`src/rtl/u_lsu_store_buffer_pkg.sv`:
```
// ---------------------------------------------------------------------------
// u_lsu_store_buffer_pkg
// Shared LSU definitions for the posted-store buffer:
//   `DATA_MEM_WIDTH      data memory line width in bits (128)
//   `DATA_MEM_WIDTH_BIT  data memory byte-address width
//   LINE_OFFSET          byte-offset bits inside a line (line addr = addr >> 4)
//   sb_state_t           drain FSM encodings (SB_IDLE, SB_ISSUE)
// Optional feature macro used by the buffer files: STORE_BUF_MERGE_EN.
// ---------------------------------------------------------------------------
`ifndef DATA_MEM_WIDTH
`define DATA_MEM_WIDTH 128
`endif
`ifndef DATA_MEM_WIDTH_BIT
`define DATA_MEM_WIDTH_BIT 16
`endif

package u_lsu_store_buffer_pkg;

  localparam int LINE_OFFSET = 4;

  typedef enum logic {
    SB_IDLE  = 1'b0,
    SB_ISSUE = 1'b1
  } sb_state_t;

  // Width of a line address for a given byte-address width.
  function automatic int sb_line_w(input int addr_w);
    return addr_w - LINE_OFFSET;
  endfunction

endpackage

```
`src/rtl/u_lsu_store_buffer_mem.sv`:
```
// ---------------------------------------------------------------------------
// u_lsu_store_buffer_mem
// DEPTH-entry register file holding {line address, data, write mask, valid}
// for the store buffer.
//   clk, rst            clock, asynchronous active-high reset (valid bits only)
//   wr_en/wr_idx/...    write port; sets valid on the addressed entry
//   wr_merge, st_line,  (STORE_BUF_MERGE_EN only) byte-merge write mode and a
//   st_match            per-entry line compare against the incoming store
//   clr_en/clr_idx      clears the valid bit of a drained entry
//   rd_idx, head_*      combinational read port for the head entry
//   ld_line, ld_match   per-entry compare of valid lines against a load line
// ---------------------------------------------------------------------------
module u_lsu_store_buffer_mem
  import u_lsu_store_buffer_pkg::*;
#(
  parameter int DEPTH  = 4,
  parameter int PTR_W  = 2,
  parameter int LINE_W = 12,
  parameter int DATA_W = `DATA_MEM_WIDTH
) (
  input  logic              clk,
  input  logic              rst,
  input  logic              wr_en,
  input  logic [PTR_W-1:0]  wr_idx,
  input  logic [LINE_W-1:0] wr_line,
  input  logic [DATA_W-1:0] wr_data,
  input  logic [DATA_W-1:0] wr_wen,
`ifdef STORE_BUF_MERGE_EN
  input  logic              wr_merge,
  input  logic [LINE_W-1:0] st_line,
  output logic [DEPTH-1:0]  st_match,
`endif
  input  logic              clr_en,
  input  logic [PTR_W-1:0]  clr_idx,
  input  logic [PTR_W-1:0]  rd_idx,
  output logic [LINE_W-1:0] head_line,
  output logic [DATA_W-1:0] head_data,
  output logic [DATA_W-1:0] head_wen,
  input  logic [LINE_W-1:0] ld_line,
  output logic [DEPTH-1:0]  ld_match
);

  logic [LINE_W-1:0] line_reg [DEPTH];
  logic [DATA_W-1:0] data_reg [DEPTH];
  logic [DATA_W-1:0] wen_reg  [DEPTH];
  logic [DEPTH-1:0]  valid_reg;

  // Only the valid bits need reset; payload is qualified by valid.
  always_ff @(posedge clk or posedge rst) begin
    if (rst) begin
      valid_reg <= '0;
    end else begin
      if (clr_en) valid_reg[clr_idx] <= 1'b0;
      if (wr_en)  valid_reg[wr_idx]  <= 1'b1;
    end
  end

  always_ff @(posedge clk) begin
    if (wr_en) begin
      line_reg[wr_idx] <= wr_line;
`ifdef STORE_BUF_MERGE_EN
      if (wr_merge) begin
        // Newer bytes overwrite older ones only where the new mask is set.
        data_reg[wr_idx] <= (data_reg[wr_idx] & ~wr_wen) | (wr_data & wr_wen);
        wen_reg[wr_idx]  <= wen_reg[wr_idx] | wr_wen;
      end else begin
        data_reg[wr_idx] <= wr_data;
        wen_reg[wr_idx]  <= wr_wen;
      end
`else
      data_reg[wr_idx] <= wr_data;
      wen_reg[wr_idx]  <= wr_wen;
`endif
    end
  end

  assign head_line = line_reg[rd_idx];
  assign head_data = data_reg[rd_idx];
  assign head_wen  = wen_reg[rd_idx];

  generate
    for (genvar gi = 0; gi < DEPTH; gi++) begin : g_cmp
      assign ld_match[gi] = valid_reg[gi] && (line_reg[gi] == ld_line);
`ifdef STORE_BUF_MERGE_EN
      assign st_match[gi] = valid_reg[gi] && (line_reg[gi] == st_line);
`endif
    end
  endgenerate

endmodule

```
`src/rtl/u_lsu_store_buffer.sv`:
```
// ---------------------------------------------------------------------------
// u_lsu_store_buffer
// Posted-store queue between the LSU store path and data memory. Stores are
// queued in order and drained one per dmem_wr_ack; loads that touch a line
// with a pending store are flagged through ld_hazard.
//   clk, rst                 core clock, asynchronous active-high reset
//   st_valid/st_ready        store handshake (st_addr/st_data/st_wen payload)
//   ld_valid, ld_addr        load probe; ld_hazard = line pending in buffer
//   drain                    block new stores until the queue empties
//   buf_empty                no queued stores and no write in flight
//   dmem_wr_req/addr/data/wen, dmem_wr_ack   write port towards Dmem
// Optional feature: define STORE_BUF_MERGE_EN to merge a store into the
// youngest entry when both target the same line.
// ---------------------------------------------------------------------------
module u_lsu_store_buffer
  import u_lsu_store_buffer_pkg::*;
#(
  parameter int DEPTH  = 4,
  parameter int ADDR_W = `DATA_MEM_WIDTH_BIT
) (
  input  logic                       clk,
  input  logic                       rst,
  input  logic                       st_valid,
  output logic                       st_ready,
  input  logic [ADDR_W-1:0]          st_addr,
  input  logic [`DATA_MEM_WIDTH-1:0] st_data,
  input  logic [`DATA_MEM_WIDTH-1:0] st_wen,
  input  logic                       ld_valid,
  input  logic [ADDR_W-1:0]          ld_addr,
  output logic                       ld_hazard,
  input  logic                       drain,
  output logic                       buf_empty,
  output logic                       dmem_wr_req,
  output logic [ADDR_W-1:0]          dmem_wr_addr,
  output logic [`DATA_MEM_WIDTH-1:0] dmem_wr_data,
  output logic [`DATA_MEM_WIDTH-1:0] dmem_wr_wen,
  input  logic                       dmem_wr_ack
);

  localparam int PTR_W  = (DEPTH > 1) ? $clog2(DEPTH) : 1;
  localparam int CNT_W  = $clog2(DEPTH) + 1;
  localparam int LINE_W = sb_line_w(ADDR_W);
  localparam int DATA_W = `DATA_MEM_WIDTH;

  sb_state_t         state_reg;
  logic              dmem_wr_req_reg;
  logic [PTR_W-1:0]  rd_ptr_reg;
  logic [PTR_W-1:0]  wr_ptr_reg;
  logic [CNT_W-1:0]  count_reg;
  logic [CNT_W-1:0]  count_next;

  logic              full;
  logic              merge_ok;
  logic              push;
  logic              alloc;
  logic              pop;
  logic [PTR_W-1:0]  wr_idx;
  logic [LINE_W-1:0] st_line;
  logic [LINE_W-1:0] ld_line;
  logic [LINE_W-1:0] head_line;
  logic [DATA_W-1:0] head_data;
  logic [DATA_W-1:0] head_wen;
  logic [DEPTH-1:0]  ld_match;
  logic              unused_offsets;

  assign st_line = st_addr[ADDR_W-1:LINE_OFFSET];
  assign ld_line = ld_addr[ADDR_W-1:LINE_OFFSET];
  assign unused_offsets = ^{st_addr[LINE_OFFSET-1:0], ld_addr[LINE_OFFSET-1:0]};

  assign full = (count_reg == CNT_W'(DEPTH));

`ifdef STORE_BUF_MERGE_EN
  logic [DEPTH-1:0] st_match;
  logic [PTR_W-1:0] young_idx;

  assign young_idx = wr_ptr_reg - 1'b1;
  // The head entry is frozen while it is being written to Dmem.
  assign merge_ok  = (count_reg != '0) && st_match[young_idx] &&
                     !((young_idx == rd_ptr_reg) && (state_reg == SB_ISSUE));
  assign wr_idx    = merge_ok ? young_idx : wr_ptr_reg;
`else
  assign merge_ok  = 1'b0;
  assign wr_idx    = wr_ptr_reg;
`endif

  // Ready comes from registered occupancy only, never from dmem_wr_ack.
  assign st_ready   = !drain && (!full || merge_ok);
  assign push       = st_valid && st_ready;
  assign alloc      = push && !merge_ok;
  assign pop        = dmem_wr_req_reg && dmem_wr_ack;
  assign count_next = count_reg + CNT_W'(alloc) - CNT_W'(pop);

  always_ff @(posedge clk or posedge rst) begin
    if (rst) begin
      state_reg       <= SB_IDLE;
      dmem_wr_req_reg <= 1'b0;
      rd_ptr_reg      <= '0;
      wr_ptr_reg      <= '0;
      count_reg       <= '0;
    end else begin
      count_reg <= count_next;
      if (alloc) wr_ptr_reg <= wr_ptr_reg + 1'b1;
      if (pop)   rd_ptr_reg <= rd_ptr_reg + 1'b1;
      case (state_reg)
        SB_IDLE: begin
          if (count_reg != '0) begin
            state_reg       <= SB_ISSUE;
            dmem_wr_req_reg <= 1'b1;
          end
        end
        SB_ISSUE: begin
          // Stay in ISSUE for back-to-back writes while entries remain.
          if (pop && (count_next == '0)) begin
            state_reg       <= SB_IDLE;
            dmem_wr_req_reg <= 1'b0;
          end
        end
        default: begin
          state_reg       <= SB_IDLE;
          dmem_wr_req_reg <= 1'b0;
        end
      endcase
    end
  end

  u_lsu_store_buffer_mem #(
    .DEPTH  (DEPTH),
    .PTR_W  (PTR_W),
    .LINE_W (LINE_W),
    .DATA_W (DATA_W)
  ) u_mem (
    .clk       (clk),
    .rst       (rst),
    .wr_en     (push),
    .wr_idx    (wr_idx),
    .wr_line   (st_line),
    .wr_data   (st_data),
    .wr_wen    (st_wen),
`ifdef STORE_BUF_MERGE_EN
    .wr_merge  (merge_ok),
    .st_line   (st_line),
    .st_match  (st_match),
`endif
    .clr_en    (pop),
    .clr_idx   (rd_ptr_reg),
    .rd_idx    (rd_ptr_reg),
    .head_line (head_line),
    .head_data (head_data),
    .head_wen  (head_wen),
    .ld_line   (ld_line),
    .ld_match  (ld_match)
  );

  // Head entry is only presented while a write is requested; zero otherwise.
  assign dmem_wr_req  = dmem_wr_req_reg;
  assign dmem_wr_addr = dmem_wr_req_reg ? {head_line, {LINE_OFFSET{1'b0}}} : '0;
  assign dmem_wr_data = dmem_wr_req_reg ? head_data : '0;
  assign dmem_wr_wen  = dmem_wr_req_reg ? head_wen  : '0;

  assign ld_hazard = ld_valid && (|ld_match);
  assign buf_empty = (count_reg == '0) && (state_reg == SB_IDLE);

endmodule

```
`config.mk`:
```
export PLATFORM = asap7
export DESIGN_NAME = u_lsu_store_buffer
export DESIGN_NICKNAME = d
export VERILOG_FILES = /design/src/rtl/u_lsu_store_buffer_pkg.sv /design/src/rtl/u_lsu_store_buffer_mem.sv /design/src/rtl/u_lsu_store_buffer.sv
export SDC_FILE = /design/constraint.sdc
export NUM_CORES = 1
export LEC_CHECK = 0
export ABC_AREA = 1
export BUFFER_PORTS_ARGS = -buffer_cell BUFx3_ASAP7_75t_R
export CAP_MARGIN = 40
export CORE_ASPECT_RATIO = 1.25
export CORE_MARGIN = 1.2
export CORE_UTILIZATION = 30
export CORNER = BC
export CTS_CLUSTER_DIAMETER = 30
export DETAILED_ROUTE_END_ITERATION = 16
export RECOVER_POWER = 100
export SYNTH_ARGS = -nofsm -noshare
export SYNTH_HDL_FRONTEND = slang
export SYNTH_SLANG_ARGS = --single-unit
```
`constraint.sdc`:
```
# times in ps, capacitances in fF
create_clock -name clk -period 610 [get_ports clk]
set_clock_uncertainty 15 [all_clocks]
set_input_delay 30.5 -clock clk [delete_from_list [all_inputs] [get_ports clk]]
set_output_delay 30.5 -clock clk [all_outputs]
set_load 2 [all_outputs]
```
==> results of run 1 <==
-- cell usage after synthesis --
cell type    count
AND2x2           7
AND3x1           5
AND4x1           2
AO21x1        1078
AOI211x1         1
AOI21x1        272
AOI22x1          7
BUFx12f         12
BUFx2          222
BUFx3           96
BUFx4f          27
BUFx6f         107
DFFASRHQNx1     13
DFFHQNx1      1072
FAx1             1
INVx1           22
NAND2x1       1098
NAND2x2          1
NAND3x1          4
NOR2x1          44
NOR3x1           5
OA21x2        1073
OAI21x1         11
OAI22x1          5
OR4x1            4
TIEHIx1          1
TIELOx1          1
XNOR2x2         12
XOR2x2           9
-- per-stage QoR --
step           cell area, µm²  cells
2_1_floorplan             711   5227
3_3_place_gp              738   5907
3_5_place_dp              740   5914
4_1_cts                   860   7223
5_1_grt                   898   7836
6_report                  898   7836
-- area by class of cell --
| type | count | area share |
|---|---|---|
| Clock inverter | 24 | 0.00420 |
| Multi-Input combinational cell | 3639 | 0.385 |
| Clock buffer | 80 | 0.0320 |
| Inverter | 22 | 0.00114 |
| Tap cell | 501 | 0.0163 |
| Sequential cell | 1085 | 0.353 |
| Timing Repair Buffer | 2468 | 0.207 |
| Tie cell | 17 | 0.000828 |
-- cell families (layout without fill, tap and decap cells) --
group / Yosys count / count (layout)
fa+ha+maj: 1 / 1
compound gates: 2447 / 2447
xor+xnor: 21 / 21
buf+inv: 486 / 2594
flops: 1085 / 1085
simple gates: 1170 / 1170
other cells: 2 / 17
-- worst min-delay path: cells and delay by family --
| family | cells | cell delay, ps |
|---|---|---|
| buf+inv | 5 | 63 |
| compound gates | 1 | 17 |
-- layer usage --
| layer | vias up | part of all wire | GRT usage |
|---|---|---|---|
| M3 | 2798 | 0.49 | 0.163 |
| M6 | 2 | 0.00016 | 0 |
| M1 | 21813 | - | - |
| M5 | 4 | 0.035 | 0.0274 |
| M7 | - | 0 | 0 |
| M2 | 30665 | 0.38 | 0.181 |
| M4 | 400 | 0.093 | 0.0261 |
-- what timing repair did --
| action | 4_1_cts | 5_1_grt |
|---|---|---|
| hold buffers | 1205 | 612 |
| endpoints found under the hold margin | 1098 | 466 |
| setup endpoints to repair | 0 | 0 |
| gates resized for setup | 0 | 0 |
-- power groups by stage --
stage	clock [mW]	sequential, mW	combinational [mW]
5_1_grt	2.57	6.20	8.86
3_5_place_dp	0	6.23	7.98
6_report	2.47	6.13	8.47
2_1_floorplan	0	6.12	6.47
4_1_cts	2.50	6.13	8.42
3_3_place_gp	0	6.22	7.92
-- path summary, 6_finish.rpt --
check	cells after the start	startpoint	endpoint
max	7	count_reg[0]	u_mem.data_reg[3][9]
min	6	st_wen[24]	u_mem.wen_reg[0][24]
max reg2reg	7	count_reg[0]	u_mem.data_reg[3][9]
min reg2reg	1	u_mem.valid_reg[3]	u_mem.valid_reg[3]
max in group asynchronous	7	rst	u_mem.valid_reg[1]
min in group asynchronous	7	rst	count_reg[0]
==> flow_summary_export.csv, run 1 <==
group,metric,value,unit
grt,grt_pass1_wl,27500,µm
placement,io_buffers,557,
logic_synthesis,syn_area,711,µm²
routing,wl_m4,1730,µm
cts,cts.path.max_buffers,3,
setup_path,cpMostUsedCell,"BUFx2",
logic_synthesis,synthSimpleGateAreaFrac,0.145,
power_and_ir_drop,combPwrFrac,0.496,
setup_path,crit_path_end_kind,"flip-flop",
routing,routedWlPerCell,2.38,µm
sta,fin_hold_ws,4.21,ps
sta,fmax,1900,MHz
floorplanning,initial_core_util,0.303,
setup_path,regToRegSetupSlack,84,ps
logic_synthesis,synth_area_per_cell,0.136,µm²
floorplanning,core-area,0.00235,mm²
routing,dr.first_iter.drc_count,665,
power_and_ir_drop,power.share.clock,0.145,
sta,setup_violations,0,
power_and_ir_drop,p_int,11.3,mW
grt,overflow,0,
grt,grtUsageTotal,0.0813,
finish,final_common_cell,"BUFx2",
setup_path,required,661,ps
finish,drive_above_1_share,0.501,
grt,grt_pass1_vias,49848,
routing,wl_m3,9160,µm
power_and_ir_drop,swShare,0.338,
worst_hold_path,holdCritPathClass,"in -> reg",
placement,gp_congestion,0.544,
logic_synthesis,synth_compound_area_frac,0.336,
logic_synthesis,ys_seq_area_frac,0.447,
logic_synthesis,synth_top_area_share,0.440,
routing,vias,55682,
routing,m2_length,7090,µm
finish,area.growth.synth_to_final,26.4,%
status,violations,"capacitance limit, slew limit",
run,maxCapViolCount,1,
sta,hold_viol_final,0,
cts,clk_latency,84,ps
setup_path,worstPathCellList,"NAND2x2 > OAI21x1 > OR4x1 > BUFx2 > NAND2x1 > OA21x2 > BUFx2",
finish,nets,7584,
cts,cts_tree,"done",
sta,grt_setup_unrepaired,"false",
setup_path,slowest_stage,"OR4x1",
setup_path,max_stage_delay,120,ps
finish,final_core_util,0.383,
sta,worst_slack,83.6,ps
status,status,"finished, violations left",
logic_synthesis,synthDistinctLibCells,29,
finish,most-common-layout-cells,"2148 x BUFx2, 1098 x NAND2x1, 1078 x AO21x1",
power_and_ir_drop,p_switching,5.77,mW
cts,cts-root-buf,"BUFx16f",
sta,period_needed,526,ps
grt,grt_start_max_net_pins,121,
sta,tightestPinTransition,412,ps
finish,fill_cells,10904,
logic_synthesis,netlist_instances,5212,
power_and_ir_drop,seq_power_share,0.359,
power_and_ir_drop,vdd_drop_max,0.0104,V
sta,slew_viol_final,188,
sta,tns,0,ps
cts,cts_setup_buffers,0,
placement,dp_slack,234,ps
finish,regArea,318,µm²
logic_synthesis,synth_area_leaders,"DFFHQNx1 44%, OA21x2 15%, NAND2x1 14%, AO21x1 13%, AOI21x1 4.5%",
setup_path,crit_family,"simple AND/OR/NAND/NOR gates",
floorplanning,die_w,45.9,µm
cts,clock_sinks,1085,
logic_synthesis,synth_comb_area_leader,"compound AO/OA/AOI/OAI gates",
routing,firstDrtPassIters,4,
logic_synthesis,yosysWarnings,1,
power_and_ir_drop,power_density,19000,mW/mm²
power_and_ir_drop,leakage,527,nW
floorplanning,design.die.area,0.00261,mm²
routing,antenna_left,0,
cts,clk_pin_slew,16,ps
logic_synthesis,yosys.area_share.xor_xnor,0.00474,
sta,timing.final.crit_share,0.863,
power_and_ir_drop,power,17.1,mW
floorplanning,pin_count,570,
setup_path,critPathKind,"reg -> reg",
cts,cts_htree_levels,2,
floorplanning,die_h,56.8,µm
routing,drt_wl_total,18600,µm
floorplanning,num_rows,200,
placement,hpwl,11100,µm
logic_synthesis,synth-seq-cells,1085,
setup_path,cp.arrival,577,ps
sta,relSlewSlack,-0.287,
routing,vias_per_cell,7.11,
cts,cts_made_buffers,56,
finish,multi_input_comb_area,345,µm²
setup_path,path_max_fanout,74,
finish,diodes,0,
setup_path,cp-start-kind,"flip-flop",
logic_synthesis,yosys.area_share.adder,0.000287,
setup_path,critPathBufInv,2,
routing,drcViolationCount,0,
logic_synthesis,synth_top_area_cell,"DFFHQNx1",
No activity file was read; power rests on OpenSTA's default activity.
==> run 2: changes to the inputs <==
Settings changed: SYNTH_HIERARCHICAL set to 1, SYNTH_MINIMUM_KEEP_SIZE set to 0.
==> run 2 against run 1 <==
  * Critical endpoint is now dmem_wr_wen[69]
  * Combinational power is 5.8% higher
  * Area after synthesis is 1.3% higher
  * Largest power group unchanged
  * The run still ends with capacitance limit, slew limit unresolved
  * Hold slack better by 1.4 ps
==> flow_summary_export.csv, run 2 <==
group,metric,value,unit
logic_synthesis,synthSimpleGateAreaFrac,0.211,
finish,most-common-layout-cells,"2181 x BUFx2, 1528 x AO21x1, 1072 x DFFHQNx1",
sta,period_needed,517,ps
finish,area.growth.synth_to_final,26.6,%
setup_path,path_max_fanout,67,
setup_path,worstPathCellList,"INVx1 > INVx2 > BUFx2 > AO21x1 > AO21x1 > NAND2x1 > AND2x2 > BUFx2",
logic_synthesis,synth_compound_area_frac,0.277,
logic_synthesis,netlist_instances,5494,
setup_path,max_stage_delay,85,ps
finish,diodes,0,
grt,overflow,0,
logic_synthesis,yosys.area_share.xor_xnor,0.00535,
grt,grt_pass1_vias,50729,
setup_path,cp-start-kind,"flip-flop",
logic_synthesis,synth_top_area_cell,"DFFHQNx1",
setup_path,regToRegSetupSlack,98,ps
logic_synthesis,synthMostInstantiatedCell,"AO21x1",
sta,relSlewSlack,-0.215,
floorplanning,num_rows,202,
cts,cts_tree,"done",
floorplanning,die_w,46.2,µm
sta,tns,0,ps
routing,antenna_left,0,
sta,worst_slack,93.1,ps
logic_synthesis,synth_area_per_cell,0.131,µm²
power_and_ir_drop,power_density,19200,mW/mm²
logic_synthesis,synth_top_area_share,0.434,
setup_path,slowest_stage,"BUFx2",
placement,gp_congestion,0.544,
logic_synthesis,synth-seq-cells,1085,
sta,fin_hold_ws,5.62,ps
setup_path,crit_path_end_kind,"output port",
sta,grt_setup_unrepaired,"false",
placement,hpwl,11100,µm
cts,cts.path.max_buffers,3,
logic_synthesis,synthFlopType,"DFFHQNx1",
cts,clk_pin_slew,14,ps
placement,io_buffers,557,
grt,grt_start_max_net_pins,107,
floorplanning,die_h,57.2,µm
routing,wl_m4,1330,µm
routing,drt_wl_total,18500,µm
logic_synthesis,synth_area_leaders,"DFFHQNx1 43%, AO21x1 19%, NAND2x1 10%, OA21x2 7.6%, NOR2x1 7.0%",
sta,hold_viol_final,0,
routing,routedWlPerCell,2.27,µm
grt,grt_pass1_wl,27600,µm
finish,nets,7903,
sta,setup_violations,0,
power_and_ir_drop,vdd_drop_max,0.00599,V
worst_hold_path,holdCritPathClass,"in -> reg",
logic_synthesis,yosys.area_share.adder,0.000284,
finish,final_common_cell,"BUFx2",
routing,vias_per_cell,6.78,
setup_path,critPathKind,"reg -> out",
cts,cts-root-buf,"BUFx16f",
grt,grtUsageTotal,0.0802,
routing,firstDrtPassIters,5,
finish,final_core_util,0.382,
sta,slew_viol_final,169,
finish,drive_above_1_share,0.463,
logic_synthesis,synthDistinctLibCells,35,
logic_synthesis,ys_seq_area_frac,0.441,
logic_synthesis,synth_comb_area_leader,"compound AO/OA/AOI/OAI gates",
setup_path,required,565,ps
cts,cts_resized,0,
floorplanning,pin_count,570,
logic_synthesis,synthArstFlopShare,0.0120,
status,violations,"capacitance limit, slew limit",
routing,drcViolationCount,0,
routing,vias,55303,
logic_synthesis,synthTopCellsByCount,"1528 x AO21x1, 1072 x DFFHQNx1, 835 x NAND2x1",
floorplanning,design.die.area,0.00264,mm²
power_and_ir_drop,leakage,548,nW
setup_path,critPathBufInv,4,
cts,cts_htree_levels,2,
sta,fmax,1930,MHz
placement,dp_slack,267,ps
sta,tightestPinTransition,389,ps
floorplanning,core-area,0.00239,mm²
floorplanning,initial_core_util,0.302,
cts,cts_made_buffers,56,
routing,dr.first_iter.drc_count,908,
cts,clock_sinks,1085,
logic_synthesis,yosysWarnings,33,
logic_synthesis,syn_area,720,µm²
routing,m2_length,7220,µm
run,maxCapViolCount,1,
routing,wl_m3,9360,µm
cts,clk_latency,83,ps
status,status,"finished, violations left",
setup_path,crit_family,"buffers and inverters",
setup_path,cp.arrival,471,ps
sta,timing.final.crit_share,0.847,
[run 2: changes by cell type in the layout (fill, tap and decap cells not counted), moves of 8 or more]
cell,previous run,this run
XOR2x2,9,20
AO21x1,1078,1528
NOR2x1,44,578
AND2x2,7,282
NAND2x1,1098,835
BUFx2,2148,2181
OA21x2,1073,537
XNOR2x2,12,4
AOI21x1,272,6
AO21x2,0,80
[run 2: worst paths after layout]
| kind | start | endpoint | cells past startpoint |
|---|---|---|---|
| max in group asynchronous | rst | wr_idx[1] | 9 |
| worst max-delay path | rd_ptr_reg[0] | dmem_wr_wen[69] | 8 |
| worst min-delay path | st_valid | count_reg[0] | 8 |
| worst max register to register | count_reg[1] | u_mem/data_reg[0][26] | 12 |
| worst min register to register | u_mem/valid_reg[3] | u_mem/valid_reg[3] | 1 |
| min in group asynchronous | rst | u_mem/valid_reg[0] | 8 |
[run 2: logic make-up after synthesis]
group,after synthesis
AOI/OAI and AO/OA,2169
xor gates and xnor gates,24
adders and majority gates,1
buffers and inverters,490
DFF,1085
other,3
and+or+nand+nor,1722
[run 2: layer usage]
metal  vias up  track usage  share of wire
M1       22441            -              -
M2       29975        0.174           0.39
M3        2467        0.169           0.51
M4         418       0.0211          0.072
M5           2       0.0247          0.032
M6           0            0              0
M7           -            0              0
[run 2: report_power, final]
| group | leakage [nW] | total, mW | switching (mW) | internal [mW] |
|---|---|---|---|---|
| Sequential | 161 | 6.15 | 0.973 | 5.17 |
| Clock | 31.1 | 2.44 | 1.01 | 1.43 |
| Combinational | 356 | 8.96 | 3.91 | 5.05 |
[run 2: area by class of cell]
class	instances	area, µm²
well taps	506	14.8
repair buffers	2506	190
multi-input cells	3916	355
clock inverters	21	3.63
tie cells	17	0.744
flip-flops and latches	1085	318
inverters	26	1.27
clock buffers	80	28.6
fillers	11108	1470
[run 2: what timing repair did]
item,CTS,global route
endpoints found under the hold margin,1098,444
hold buffers,1263,593
setup buffers,0,0
[run 2: tightest hold or removal path: cells and delay by family]
| kind | cells | cell delay, ps |
|---|---|---|
| buffers and inverters | 5 | 52 |
| AND/OR/NAND/NOR | 2 | 23 |
| AO/OA/AOI/OAI | 1 | 10 |
[run 2: per-stage QoR]
stage	instances	total power [mW]	instance area [µm²]
floorplan	5508	13.1	721
global placement	6187	14.7	747
detailed placement	6198	14.7	751
CTS	7562	17.6	875
global route	8157	18.2	912
finish	8157	17.5	912
